`src/rtl/brief_scheduler.sv`:
```
// rtl/brief_scheduler.sv - event FIFO and issue/hold sequencer between FAST corners and the BRIEF filter
// Events are queued as {x, y, patch}; each is presented to the filter for one cycle, then held for the matcher.

module brief_scheduler_fifo #(
  parameter int WIDTH = 8,
  parameter int DEPTH = 8
) (
  input  logic                     clk,
  input  logic                     reset,
  input  logic                     push,
  input  logic [WIDTH-1:0]         push_data,
  input  logic                     pop,
  output logic [WIDTH-1:0]         pop_data,
  output logic [$clog2(DEPTH):0]   level,
  output logic                     full,
  output logic                     empty
);
  localparam int AW = $clog2(DEPTH);
  localparam int LW = AW + 1;

  logic [WIDTH-1:0] mem [DEPTH];
  logic [AW:0]      wr_ptr;
  logic [AW:0]      rd_ptr;

  // One extra pointer bit distinguishes full from empty when the indices match.
  always_ff @(posedge clk) begin
    if (!reset) begin
      wr_ptr <= '0;
      rd_ptr <= '0;
    end else begin
      if (push) wr_ptr <= wr_ptr + LW'(1);
      if (pop)  rd_ptr <= rd_ptr + LW'(1);
    end
  end

  always_ff @(posedge clk) begin
    if (push) mem[wr_ptr[AW-1:0]] <= push_data;
  end

  assign pop_data = mem[rd_ptr[AW-1:0]];
  assign level    = wr_ptr - rd_ptr;
  assign full     = (level == LW'(DEPTH));
  assign empty    = (level == '0);
endmodule

module brief_scheduler #(
  parameter int IMAGE_BITS = 4,
  parameter int X_WIDTH    = 10,
  parameter int Y_WIDTH    = 10,
  parameter int PATTERN    = 120,
  parameter int NUM_PIX    = 29,
  parameter int FIFO_DEPTH = 8,
  parameter int CNT_WIDTH  = 16
) (
  input  logic                          clk,
  input  logic                          reset,
  input  logic                          in_valid,
  input  logic [X_WIDTH-1:0]            in_x,
  input  logic [Y_WIDTH-1:0]            in_y,
  input  logic [NUM_PIX*IMAGE_BITS-1:0] in_patch,
  output logic                          bf_isCorner,
  output logic [X_WIDTH-1:0]            bf_x,
  output logic [Y_WIDTH-1:0]            bf_y,
  output logic [NUM_PIX*IMAGE_BITS-1:0] bf_patch,
  input  logic [PATTERN-1:0]            bf_descriptor,
  output logic                          out_valid,
  input  logic                          out_ready,
  output logic [X_WIDTH-1:0]            out_x,
  output logic [Y_WIDTH-1:0]            out_y,
  output logic [PATTERN-1:0]            out_desc,
  output logic [$clog2(FIFO_DEPTH):0]   fifo_level,
  output logic [CNT_WIDTH-1:0]          drop_count,
  input  logic                          clear_stats
);
  localparam int PW = NUM_PIX * IMAGE_BITS;
  localparam int EW = X_WIDTH + Y_WIDTH + PW;

  typedef enum logic [1:0] {
    IDLE  = 2'd0,
    ISSUE = 2'd1,
    HOLD  = 2'd2
  } state_t;

  state_t          state;
  state_t          next_state;
  logic            pop;
  logic            capture;
  logic            fifo_full;
  logic            fifo_empty;
  logic            push;
  logic            drop;
  logic [EW-1:0]   head;

  // Fullness is the start-of-cycle view, so a pop in the same cycle never rescues a push.
  assign push = in_valid && !fifo_full;
  assign drop = in_valid && fifo_full;

  brief_scheduler_fifo #(
    .WIDTH (EW),
    .DEPTH (FIFO_DEPTH)
  ) u_fifo (
    .clk       (clk),
    .reset     (reset),
    .push      (push),
    .push_data ({in_x, in_y, in_patch}),
    .pop       (pop),
    .pop_data  (head),
    .level     (fifo_level),
    .full      (fifo_full),
    .empty     (fifo_empty)
  );

  always_comb begin
    next_state = state;
    pop        = 1'b0;
    capture    = 1'b0;
    case (state)
      IDLE: begin
        if (!fifo_empty) begin
          pop        = 1'b1;
          next_state = ISSUE;
        end
      end
      ISSUE: begin
        capture    = 1'b1;
        next_state = HOLD;
      end
      HOLD: begin
        if (out_ready) begin
          if (!fifo_empty) begin
            pop        = 1'b1;
            next_state = ISSUE;
          end else begin
            next_state = IDLE;
          end
        end
      end
      default: next_state = IDLE;
    endcase
  end

  always_ff @(posedge clk) begin
    if (!reset) begin
      state       <= IDLE;
      bf_isCorner <= 1'b0;
      bf_x        <= '0;
      bf_y        <= '0;
      bf_patch    <= '0;
      out_valid   <= 1'b0;
      out_x       <= '0;
      out_y       <= '0;
      out_desc    <= '0;
    end else begin
      state       <= next_state;
      bf_isCorner <= (next_state == ISSUE);
      if (pop) begin
        {bf_x, bf_y, bf_patch} <= head;
      end
      // The filter output is only meaningful while isCorner is high.
      if (capture) begin
        out_valid <= 1'b1;
        out_x     <= bf_x;
        out_y     <= bf_y;
        out_desc  <= bf_descriptor;
      end else if (state == HOLD && out_ready) begin
        out_valid <= 1'b0;
      end
    end
  end

  always_ff @(posedge clk) begin
    if (!reset) begin
      drop_count <= '0;
    end else if (clear_stats) begin
      drop_count <= '0;
    end else if (drop && (drop_count != {CNT_WIDTH{1'b1}})) begin
      drop_count <= drop_count + CNT_WIDTH'(1);
    end
  end
endmodule

```
`config.mk`:
```
export PLATFORM = ihp-sg13g2
export DESIGN_NAME = brief_scheduler
export DESIGN_NICKNAME = d
export VERILOG_FILES = /design/src/rtl/brief_scheduler.sv
export SDC_FILE = /design/constraint.sdc
export NUM_CORES = 2
export LEC_CHECK = 0
export ABC_AREA = 1
export BUFFER_PORTS_ARGS = -buffer_cell sg13g2_buf_1
export CAP_MARGIN = 20
export CORE_UTILIZATION = 30
export DETAILED_ROUTE_END_ITERATION = 8
export PLACE_DENSITY = 0.56
export SYNTH_ARGS = -nofsm -noshare
export SYNTH_HDL_FRONTEND = slang
export SYNTH_SLANG_ARGS = --single-unit
```
`constraint.sdc`:
```
create_clock -name clk -period 1.7 [get_ports clk]
set_clock_uncertainty 0.1 [all_clocks]
set_input_delay 0.255 -clock clk [delete_from_list [all_inputs] [get_ports clk]]
set_output_delay 0.255 -clock clk [all_outputs]
set_load 0.02 [all_outputs]
```
`ihp-sg13g2_excerpts/config.mk`:
```
# Excerpt of ihp-sg13g2/config.mk
# The design's config.mk overrides what is set with ?=.
export DONT_USE_CELLS += \
sg13g2_lgcp_1 \
sg13g2_sighold \
sg13g2_slgcp_1 \
sg13g2_dfrbp_2
export MIN_ROUTING_LAYER    ?= Metal2
export MAX_ROUTING_LAYER    ?= Metal5
```
`ihp-sg13g2_excerpts/tech.lef`:
```
# Excerpt of ihp-sg13g2/lef/sg13g2_tech.lef
LAYER Metal1
  TYPE ROUTING ;
  DIRECTION HORIZONTAL ;
  PITCH 0.42 ;
  WIDTH 0.16 ;
END Metal1
LAYER Metal2
  TYPE ROUTING ;
  DIRECTION VERTICAL ;
  PITCH 0.48 ;
  WIDTH 0.20 ;
END Metal2
LAYER Metal3
  TYPE ROUTING ;
  DIRECTION HORIZONTAL ;
  PITCH 0.42 ;
  WIDTH 0.20 ;
END Metal3
LAYER Metal4
  TYPE ROUTING ;
  DIRECTION VERTICAL ;
  PITCH 0.48 ;
  WIDTH 0.20 ;
END Metal4
LAYER Metal5
  TYPE ROUTING ;
  DIRECTION HORIZONTAL ;
  PITCH 0.42 ;
  WIDTH 0.20 ;
END Metal5
# Excerpt of ihp-sg13g2/lef/sg13g2_stdcell.lef
SITE CoreSite
  CLASS CORE ;
  SIZE 0.48 BY 3.78 ;
END CoreSite
```
`ihp-sg13g2_excerpts/setRC.tcl`:
```
# Excerpt of ihp-sg13g2/setRC.tcl
# Resistance in kohm and capacitance in pF, per um of wire. Final timing uses extracted values instead.
set_layer_rc -layer Metal2 -resistance 2.53519E-03 -capacitance 1.69121E-04
set_layer_rc -layer Metal3 -resistance 1.54329E-03 -capacitance 1.82832E-04
set_layer_rc -layer Metal4 -resistance 6.31424E-04 -capacitance 1.66454E-04
set_layer_rc -layer Metal5 -resistance 6.84051E-04 -capacitance 8.57431E-05
set_wire_rc -signal -resistance 2.07259E-03 -capacitance 1.73072E-04
set_wire_rc -clock -resistance 2.48603E-03 -capacitance 1.44812E-04
```
`ihp-sg13g2_excerpts/cells.lib`:
```
/* An excerpt, not the whole library; the values are those that the flow read. It holds, for a
   selection of cell families, the type with the most instances after synthesis. It also covers part
   of the worst setup path after synthesis. Some of that path's arcs have their delay table, in
   full. The other tables are samples, cut to their first index points. Everything else is left out.
   */
/* ihp-sg13g2/lib/sg13g2_stdcell_typ_1p20V_25C.lib */
library (sg13g2_stdcell_typ_1p20V_25C) {
  delay_model : table_lookup;
  capacitive_load_unit (1,pf);
  leakage_power_unit : "1pW";
  time_unit : "1ns";
  voltage_unit : "1V";
  nom_temperature : 25;
  nom_voltage : 1.2;
  operating_conditions (sg13g2_stdcell_typ_1p20V_25C) {
    process : 1;
    temperature : 25;
    voltage : 1.2;
  }
  power_lut_template (POWER_7x7ds1) {
    variable_1 : input_transition_time;
    variable_2 : total_output_net_capacitance;
  }
  lu_table_template (TIMING_DELAY_7x7ds1) {
    variable_1 : input_net_transition;
    variable_2 : total_output_net_capacitance;
  }
  power_lut_template (passive_POWER_7x1ds1) {
    variable_1 : input_transition_time;
  }
  cell (sg13g2_a21oi_2) {
    area : 14.5152;
    pin (Y) {
      direction : "output";
      function : "!((A1*A2)+B1)";
      timing () {
        related_pin : "A1";
        timing_sense : negative_unate;
        timing_type : combinational;
        cell_fall (TIMING_DELAY_7x7ds1) {
          index_1 ("0.0186, 0.0966, 0.174, 0.3294, 0.6408, 1.263, 2.5074");
          index_2 ("0.001, 0.0468, 0.078, 0.1296, 0.216, 0.36, 0.6");
          values ( \
            "0.0360945, 0.133629, 0.197825, 0.303535, 0.480483, 0.774502, 1.26474", \
            "0.0637239, 0.17566, 0.240317, 0.346135, 0.522742, 0.817585, 1.30751", \
            "0.0806653, 0.212489, 0.280869, 0.38807, 0.564745, 0.85905, 1.34941", \
            "0.103948, 0.270867, 0.350547, 0.467041, 0.647822, 0.942339, 1.43191", \
            "0.136403, 0.357858, 0.45845, 0.598073, 0.801582, 1.10925, 1.60085", \
            "0.179835, 0.48178, 0.614215, 0.795996, 1.04603, 1.40259, 1.93011", \
            "0.237309, 0.647697, 0.831107, 1.07427, 1.40553, 1.85557, 2.48591" \
          );
        }
      }
    }
    pin (A1) {
      direction : "input";
      capacitance : 0.00581304;
      rise_capacitance : 0.00575811;
      fall_capacitance : 0.00586796;
    }
    pin (A2) {
      direction : "input";
      capacitance : 0.00608028;
      rise_capacitance : 0.00617136;
      fall_capacitance : 0.0059892;
    }
    pin (B1) {
      direction : "input";
      capacitance : 0.00564011;
      rise_capacitance : 0.00578165;
      fall_capacitance : 0.00549856;
    }
  }
  cell (sg13g2_dfrbpq_1) {
    area : 48.9888;
    cell_leakage_power : 510.516;
    pin (Q) {
      direction : "output";
      function : "IQ";
    }
    pin (CLK) {
      direction : "input";
      capacitance : 0.00276968;
      rise_capacitance : 0.00296935;
      fall_capacitance : 0.00253673;
      internal_power () {
        rise_power (passive_POWER_7x1ds1) {
          index_1 ("0.0186, 0.0966, 0.174");
          values ( \
            "0.0110468, 0.0106605, 0.0106869" \
          );
        }
      }
    }
    pin (D) {
      direction : "input";
      capacitance : 0.00141962;
      rise_capacitance : 0.00140953;
      fall_capacitance : 0.00142972;
    }
    pin (RESET_B) {
      direction : "input";
      capacitance : 0.00508666;
      rise_capacitance : 0.00509659;
      fall_capacitance : 0.00507838;
    }
    ff (IQ,IQN) {
      clear : "RESET_B'";
      clocked_on : "CLK";
      next_state : "D";
    }
  }
  cell (sg13g2_inv_1) {
    area : 5.4432;
    cell_leakage_power : 63.0032;
    pin (Y) {
      direction : "output";
      function : "!(A)";
    }
    pin (A) {
      direction : "input";
      capacitance : 0.00286745;
      rise_capacitance : 0.0029192;
      fall_capacitance : 0.00281571;
    }
  }
  cell (sg13g2_nand2_1) {
    area : 7.2576;
    cell_leakage_power : 81.2456;
    pin (Y) {
      direction : "output";
      function : "!(A*B)";
      internal_power () {
        related_pin : "B";
        rise_power (POWER_7x7ds1) {
          index_1 ("0.0186, 0.0966, 0.174");
          index_2 ("0.001, 0.0234");
          values ( \
            "0.00191815, 0.00206323", \
            "0.00176814, 0.00192937", \
            "0.00188254, 0.00186873" \
          );
        }
      }
    }
    pin (A) {
      direction : "input";
      capacitance : 0.00288593;
      rise_capacitance : 0.00292764;
      fall_capacitance : 0.00284422;
    }
    pin (B) {
      direction : "input";
      capacitance : 0.00297812;
      rise_capacitance : 0.00309603;
      fall_capacitance : 0.0028602;
    }
  }
  cell (sg13g2_nor3_2) {
    area : 16.3296;
    pin (Y) {
      direction : "output";
      function : "!(A+B+C)";
      timing () {
        related_pin : "C";
        timing_sense : negative_unate;
        timing_type : combinational;
        cell_rise (TIMING_DELAY_7x7ds1) {
          index_1 ("0.0186, 0.0966, 0.174, 0.3294, 0.6408, 1.263, 2.5074");
          index_2 ("0.001, 0.0468, 0.078, 0.1296, 0.216, 0.36, 0.6");
          values ( \
            "0.0462979, 0.253526, 0.390759, 0.617562, 0.997037, 1.62928, 2.68308", \
            "0.0695274, 0.282839, 0.420789, 0.648393, 1.02916, 1.66096, 2.71514", \
            "0.0837911, 0.313448, 0.451341, 0.678827, 1.05892, 1.69223, 2.74592", \
            "0.103388, 0.372808, 0.514885, 0.74282, 1.1224, 1.75539, 2.80949", \
            "0.131708, 0.469908, 0.631673, 0.872589, 1.25616, 1.88833, 2.94145", \
            "0.171893, 0.606864, 0.806901, 1.08925, 1.50625, 2.1514, 3.20189", \
            "0.229713, 0.794729, 1.05377, 1.40776, 1.91268, 2.63493, 3.73142" \
          );
        }
      }
    }
    pin (A) {
      direction : "input";
      capacitance : 0.00575969;
      rise_capacitance : 0.00569391;
      fall_capacitance : 0.00582547;
    }
    pin (B) {
      direction : "input";
      capacitance : 0.0057518;
      rise_capacitance : 0.00575015;
      fall_capacitance : 0.00575344;
    }
    pin (C) {
      direction : "input";
      capacitance : 0.00557185;
      rise_capacitance : 0.00574315;
      fall_capacitance : 0.00540054;
    }
  }
  cell (sg13g2_o21ai_1) {
    area : 9.072;
    cell_leakage_power : 126.64;
    pin (Y) {
      direction : "output";
      function : "!((A1+A2)*B1)";
    }
    pin (A1) {
      direction : "input";
      capacitance : 0.00337155;
      rise_capacitance : 0.00346418;
      fall_capacitance : 0.00327892;
    }
    pin (A2) {
      direction : "input";
      capacitance : 0.0033406;
      rise_capacitance : 0.00352754;
      fall_capacitance : 0.00315366;
    }
    pin (B1) {
      direction : "input";
      capacitance : 0.00320963;
      rise_capacitance : 0.00329962;
      fall_capacitance : 0.00311964;
    }
  }
}
```
After elaboration in Yosys (flattened, before gate mapping)
Memory sizes are Yosys's and may differ from the RTL's. A register that Yosys moved wholly into a read port is not among the register bits.
Cells that the tools add are included.
{"block": "word_totals", "regBits": 168, "latch_bits": 0, "mem_bits_rw": 1088, "rom_bits": 0, "input_bits": 261, "memories": 1}
{"block": "op_classes", "add_sub_neg": 4, "mul": 0, "n_div": 0, "magnitude_cmp": 0, "n_eq_ne": 5, "shifts": 0, "mux": 12, "bitwise_logic": 1, "reduce_logical": 10}
{"memory": "u_fifo.mem", "words": 8, "word_bits": 136, "read_ports": 1, "rd_ports_with_merged_regs": 1, "wr": 1, "line_no": "21", "text": "logic [WIDTH-1:0] mem [DEPTH];"}
{"cell": "$add 16x1->16 const B", "count": 1}
{"cell": "$ne 16x16->1 const B", "count": 1}
{"cell": "$add 4x1->4 const B", "count": 2}
{"cell": "$mux 1", "count": 8}
{"cell": "$pmux 2 s3", "count": 1}
{"cell": "$eq 2x1->1 const B", "count": 2}
{"cell": "$eq 4x4->1 const B", "count": 1}
{"cell": "$logic_and 1x1->1", "count": 4}
{"cell": "$logic_not 4->1", "count": 1}
{"cell": "$mux 2", "count": 2}
{"cell": "$sub 4x4->4", "count": 1}
{"cell": "$eq 2x2->1 const B", "count": 1}
{"cell": "$logic_not 1->1", "count": 2}
{"cell": "$logic_not 2->1", "count": 1}
{"cell": "$pmux 1 s2", "count": 1}
{"cell": "$reduce_bool 2->1", "count": 1}
{"cell": "$reduce_or 2->1", "count": 1}
{"cell": "$not 1->1", "count": 1}

Logic depth before layout (Yosys ltp)
{"block": "logic_depth", "depth_word": 6, "mapped_depth": 19}

Modules after synthesis
From an unflattened synthesis, not the netlist that was laid out.
{"block": "unflattened", "hier_cells": 7031, "hier_area_um2": 120387.6}
{"module": "brief_scheduler_fifo", "instances": 1, "cells_per_inst": 5719, "area_per_inst_um2": 97818.2}
{"module": "brief_scheduler", "instances": 1, "cells_per_inst": 1312, "area_per_inst_um2": 22569.3}

Worst setup path before layout
OpenSTA, ideal clock, no wires.
{"block": "synth_path", "path_kind": "register to register", "from": "register u_fifo.rd_ptr[1]", "to": "memory u_fifo.mem[6][82] in the netlist's numbering", "arrival_time_ns": 1.554, "t_required_ns": 1.481, "path_slack_ns": -0.073, "stages_incl_launch_ff": 16, "cell_sequence": "dfrbpq_1 buf_16 xnor2_1 a21oi_2 xnor2_1 nor2_2 nand2_2 nand2_2 nor3_2 buf_8 nand2_1 buf_4 buf_8 buf_8 nand2_1 nand2_1"}
{"block": "synth_between", "elab_chain_len": 6}
{"element": "from (decl)", "line_no": "23", "text": "logic [AW:0] rd_ptr;"}
{"element": "from (signal assigned)", "line_no": "32", "text": "if (pop) rd_ptr <= rd_ptr + LW'(1);"}
{"element": "$sub 4x4->4", "line_no": "41", "text": "assign level = wr_ptr - rd_ptr;"}
{"element": "named net fifo_level[2]", "line_no": "71", "text": "output logic [$clog2(FIFO_DEPTH):0] fifo_level,"}
{"element": "$eq 4x4->1", "line_no": "42", "text": "assign full = (level == LW'(DEPTH));"}
{"element": "$logic_not 1->1", "line_no": "95", "text": "assign push = in_valid && !fifo_full;"}
{"element": "$logic_and 1x1->1", "line_no": "95"}
{"element": "$mux 1", "line_no": "37", "text": "if (push) mem[wr_ptr[AW-1:0]] <= push_data;"}
{"element": "$mux 1 (implied by the code)", "line_no": "37"}
{"element": "to (decl)", "line_no": "21"}
The timed path passes the listed nets, and every way through them passes these cells.

Final worst setup path
{"block": "layout_path", "from": "register u_fifo.rd_ptr[1]", "to": "memory u_fifo.mem[6][33] in the netlist's numbering"}
{"block": "layout_between", "elab_chain_len": 6}
{"element": "$sub 4x4->4", "line_no": "41"}
{"element": "$eq 4x4->1", "line_no": "42"}
{"element": "$logic_not 1->1", "line_no": "95"}
{"element": "$logic_and 1x1->1", "line_no": "95"}
{"element": "$mux 1", "line_no": "37"}
{"element": "$mux 1 (implied by the code)", "line_no": "37"}
Every way passes these cells.

Use of the excerpt's cells after synthesis
{"lib_cell": "nand2_1", "count": 1490, "total_area_um2": 10813.8}
{"lib_cell": "dfrbpq_1", "count": 1391, "total_area_um2": 68143.4}
{"lib_cell": "o21ai_1", "count": 1115, "total_area_um2": 10115.3}
{"lib_cell": "inv_1", "count": 373, "total_area_um2": 2030.3}
{"lib_cell": "nor3_2", "count": 2, "total_area_um2": 32.7}
{"lib_cell": "a21oi_2", "count": 1, "total_area_um2": 14.5}
{"lib_cell": "other types (27)", "count": 2277, "total_area_um2": 25618.9}
{"lib_cell": "all cells", "count": 6649, "total_area_um2": 116768.9}

Slew, load and delay along the worst setup path after synthesis
OpenSTA, ideal clock, no wires.
{"block": "synth_launch", "path_kind": "register to register", "launch_clock_arrival_ns": 0.0000}
{"lib_cell": "dfrbpq_1", "pins": "CLK->Q", "edges": "rise->rise", "input_slew_ns": 0.0000, "load_pF": 0.0173, "cell_delay_ns": 0.1948, "out_arrival_ns": 0.1948}
{"lib_cell": "buf_16", "pins": "A->X", "edges": "rise->rise", "input_slew_ns": 0.0798, "load_pF": 0.0325, "cell_delay_ns": 0.0918, "out_arrival_ns": 0.2867}
{"lib_cell": "xnor2_1", "pins": "A->Y", "edges": "rise->rise", "input_slew_ns": 0.0249, "load_pF": 0.0141, "cell_delay_ns": 0.1342, "out_arrival_ns": 0.4208}
{"lib_cell": "a21oi_2", "pins": "A1->Y", "edges": "rise->fall", "input_slew_ns": 0.1452, "load_pF": 0.0106, "cell_delay_ns": 0.1004, "out_arrival_ns": 0.5212}
{"lib_cell": "xnor2_1", "pins": "B->Y", "edges": "fall->rise", "input_slew_ns": 0.0705, "load_pF": 0.0258, "cell_delay_ns": 0.2178, "out_arrival_ns": 0.7390}
{"lib_cell": "nor2_2", "pins": "B->Y", "edges": "rise->fall", "input_slew_ns": 0.2397, "load_pF": 0.0083, "cell_delay_ns": 0.0782, "out_arrival_ns": 0.8172}
{"lib_cell": "nand2_2", "pins": "B->Y", "edges": "fall->rise", "input_slew_ns": 0.0577, "load_pF": 0.0176, "cell_delay_ns": 0.0640, "out_arrival_ns": 0.8812}
{"lib_cell": "nand2_2", "pins": "A->Y", "edges": "rise->fall", "input_slew_ns": 0.0587, "load_pF": 0.0247, "cell_delay_ns": 0.0961, "out_arrival_ns": 0.9773}
{"lib_cell": "nor3_2", "pins": "C->Y", "edges": "fall->rise", "input_slew_ns": 0.0886, "load_pF": 0.0087, "cell_delay_ns": 0.1029, "out_arrival_ns": 1.0803}
{"lib_cell": "buf_8", "pins": "A->X", "edges": "rise->rise", "input_slew_ns": 0.1001, "load_pF": 0.0271, "cell_delay_ns": 0.1052, "out_arrival_ns": 1.1855}
{"lib_cell": "nand2_1", "pins": "A->Y", "edges": "rise->fall", "input_slew_ns": 0.0306, "load_pF": 0.0036, "cell_delay_ns": 0.0447, "out_arrival_ns": 1.2301}
{"lib_cell": "buf_4", "pins": "A->X", "edges": "fall->fall", "input_slew_ns": 0.0350, "load_pF": 0.0239, "cell_delay_ns": 0.0862, "out_arrival_ns": 1.3164}
{"lib_cell": "buf_8", "pins": "A->X", "edges": "fall->fall", "input_slew_ns": 0.0336, "load_pF": 0.0590, "cell_delay_ns": 0.0906, "out_arrival_ns": 1.4070}
{"lib_cell": "buf_8", "pins": "A->X", "edges": "fall->fall", "input_slew_ns": 0.0378, "load_pF": 0.0284, "cell_delay_ns": 0.0819, "out_arrival_ns": 1.4889}
{"lib_cell": "nand2_1", "pins": "A->Y", "edges": "fall->rise", "input_slew_ns": 0.0268, "load_pF": 0.0029, "cell_delay_ns": 0.0306, "out_arrival_ns": 1.5195}
{"lib_cell": "nand2_1", "pins": "A->Y", "edges": "rise->fall", "input_slew_ns": 0.0274, "load_pF": 0.0014, "cell_delay_ns": 0.0346, "out_arrival_ns": 1.5541}
{"block": "synth_path_end", "arrival_time_ns": 1.5541, "t_required_ns": 1.4808, "path_slack_ns": -0.0732}

==> metrics.yaml <==
timing:
  max_freq_ghz: 0.528
  hold_ws_ps: 183
  hold_violations: 0
  period_share_pct: 111
  fin_crit_ps: 1890
  setup_ws_ps: -194
  setup_tns_ps: -89130
  rsz0062_at_grt: "yes"
  worstMarginPinSlew_ps: 310
  drv_fanout: 1
  setup_violations: 1023
  slew_viol_final: 0
  max_slew_margin_pct: 87.6
hold_path:
  whs_path_depth: 2
  hold_end: "u_fifo.mem[5][65]$_DFFE_PP_"
  min-delay-start: "u_fifo.mem[5][65]$_DFFE_PP_"
  min_path_type: "register to register"
routing:
  drt_first_pass_iters: 5
  antenna_left: 0
  drc_errors: 0
  wirelength_mm: 299
  vias: 54400
  wl_per_cell_um: 30.6
  viasPerCell: 5.57
  drt_iter0_markers: 2609
yosys:
  ys_seq_area_share_pct: 58.4
  synth_area_um2: 117000
  ys_warn_count: 1
  synth_area_per_cell_um2: 17.6
  ys_ff_latch: 1391
  syn_inst: 6649
  yosys.cell_types.count: 33
global_routing:
  overflow: 0
  gr-usage-all-layers_pct: 8.60
  grt_pass1_wl_mm: 435
  grt_max_degree: 17
  antenna_found_initial: 6
  grt_pass1_vias: 56500
setup_path:
  worstSetupStartpointType: "register"
  cpLargestDelayFamily: "buffers and inverters"
  critPathKind: "register to register"
  end_kind: "register"
  cpMostUsedCell: "nand2_2"
  reg2reg_from: "u_fifo.rd_ptr[1]$_SDFFE_PN0P_"
  max_stage_delay_ps: 190
  slowest_stage: "dfrbpq_2"
  r2r_end: "u_fifo.mem[6][33]$_DFFE_PP_"
  crit_chain: "xnor2_1 > a21oi_2 > xnor2_1 > nor2_2 > nand2_2 > nand2_2 > nor3_2 > buf_8 > nand2_2 > buf_8 > buf_16 > buf_8 > buf_16 > buf_16 > nand2_2 > nand2_2"
  arrival_ps: 2130
  critical_path_peak_fanout: 8
  worst-r2r-setup-slack_ps: -190
  cp.required_ps: 1940
  crit_start: "u_fifo.rd_ptr[1]$_SDFFE_PN0P_"
  rr_worst_depth: 16
  path_buf_inv: 6
clocking:
  cts.path.max_buffers: 4
  numCtsBuffers: 224
  path_clk_slew_ps: 30
  cts_tree: "done"
  clkLatencyLatePin_ps: 450
  cts_root_buffer: "buf_16"
  htree_levels: 5
  clock-sinks: 1391
finish:
  nets: 10000
  fin_area_um2: 164000
  fill_cells: 22900
  drive_gt1_share_pct: 14.1
  syn_to_final_growth_pct: 40.0
  diodes: 0
pwr:
  design_power_total_mw: 125
  p_leak_nw: 15200
  power.density_nw_per_um2: 766
  peakVddDrop_mv: 32.6
floorplanning:
  die_x_um: 659
  fp.dieArea_um2: 434000
  ios: 559
  die_y_um: 659
  coreArea_um2: 387000
  rows: 164
  initial_utilization_pct: 30.2
  taps: 0
placed_design:
  place.detailed.hpwl_mm: 229
  post_dp_cell_area_um2: 139000
  gp_congestion: 0.512
  port_buffers: 558
  dp_slack_ps: -496
flow_run:
  cap_violations: 0
status:
  status: "complete, but fails checks"
  violations: "fanout limit, setup timing"
power by group:
group / total [mW] / switching [mW] / internal (mW)
Sequential: 60.7 / 3.35 / 57.4
Combinational: 33.5 / 17.1 / 16.3
Clock: 31.1 / 10.5 / 20.6
Total: 125 / 31.0 / 94.3
metrics by stage:
step / util (%) / instances
after floorplan: - / 8039
after global placement: 35.8 / 9135
after detailed placement: 35.9 / 9148
after CTS: 41.0 / 9716
after global routing: 42.3 / 9770
final: 42.3 / 9770
flip-flops by register name (all words and copies together), names as in the netlist:
signal         count
u_fifo.rd_ptr      4
drop_count        16
bf_patch         116
out_x             10
bf_y              10
bf_x              10
out_y             10
u_fifo.mem      1088
u_fifo.wr_ptr      4
out_valid          1
out_desc         120
state              2
tightest hold or removal path, cell delays in order (launching register included):
cell      delay, ps
dfrbpq_1        170
nand2_1          40
o21ai_1          40
cells in the mapped netlist, drive strengths merged:
| library cell | instances | share of area [%] |
|---|---|---|
| a21o | 169 | 1.8 |
| nand2 | 1498 | 9.3 |
| dfrbpq | 1391 | 58 |
| nor4 | 26 | 0.24 |
| a221oi | 223 | 2.8 |
| mux2 | 113 | 1.8 |
| nor2b | 56 | 0.44 |
| tiehi | 1 | 0.0062 |
| inv | 375 | 1.8 |
| o21ai | 1115 | 8.7 |
| and2 | 1 | 0.0078 |
| a21oi | 232 | 1.8 |
| nor3 | 25 | 0.21 |
| xnor2 | 5 | 0.062 |
| nor2 | 40 | 0.26 |
| nand3b | 1 | 0.011 |
| nand2b | 200 | 1.6 |
| or2 | 17 | 0.13 |
| a22oi | 60 | 0.56 |
| buf | 571 | 6.1 |
| nand4 | 3 | 0.028 |
| xor2 | 5 | 0.062 |
| nand3 | 522 | 4.1 |
area by class of cell:
type	count	area, um2	share of cell area [%]
Sequential cell	1391	68100	41.7
Multi-Input combinational cell	4311	40600	24.8
Timing Repair Buffer	2061	31700	19.4
Clock buffer	241	10900	6.67
Tie cell	1391	10100	6.17
Inverter	375	2070	1.27
logic make-up (layout without fill, tap and decap cells):
| family | count (synthesis) | count (layout) | share of synthesized area (%) |
|---|---|---|---|
| DFF | 1391 | 1391 | 58.4 |
| other | 1 | 1391 | 0.00622 |
| AOI/OAI and AO/OA | 1799 | 1799 | 15.6 |
| muxes | 113 | 113 | 1.76 |
| xor gates and xnor gates | 10 | 10 | 0.124 |
| and+or+nand+nor | 2389 | 2389 | 16.3 |
| buffers and inverters | 946 | 2677 | 7.85 |
placed cells by master (no fill, tap or decap), drive strengths merged:
master,count
a21o,169
a21oi,232
a221oi,223
a22oi,60
and2,1
buf,2044
dfrbpq,1391
dlygate4sd3,258
inv,375
mux2,113
nand2,1498
nand2b,200
nand3,522
nand3b,1
nand4,3
nor2,40
nor2b,56
nor3,25
nor4,26
o21ai,1115
or2,17
tiehi,1391
xnor2,5
xor2,5
repair_timing:
action                                  4_1_cts  5_1_grt
pin swaps                                    24       28
endpoints found under the setup margin     1121     1250
endpoints found under the hold margin      1215        0
resized for setup                           457      478
setup buffers                                77       81
hold buffers                                258        0
worst max-delay path by stage:
| stage | cells after the start | endpoint | slack [ps] |
|---|---|---|---|
| after global placement | 14 | u_fifo.mem[6][117]$_DFFE_PP_ | -340 |
| after detailed placement | 16 | u_fifo.mem[5][42]$_DFFE_PP_ | -500 |
| final | 16 | u_fifo.mem[6][33]$_DFFE_PP_ | -190 |
| after floorplan | 14 | u_fifo.mem[1][100]$_DFFE_PP_ | -40 |
| after global routing | 15 | u_fifo.mem[6][112]$_DFFE_PP_ | -360 |
| after CTS | 8 | fifo_level[3] | -130 |
per-layer routing:
metal | share of wire [%] | track usage [%] | wire (um) | vias to the layer above
Metal1 | - | - | - | 28600
Metal2 | 51 | 19.9 | 153000 | 25000
Metal3 | 46 | 14.7 | 139000 | 860
Metal4 | 2.3 | 0.149 | 6750 | 16
Metal5 | 0.046 | 0.00931 | 139 | -
(Power assumes the default switching activity.)
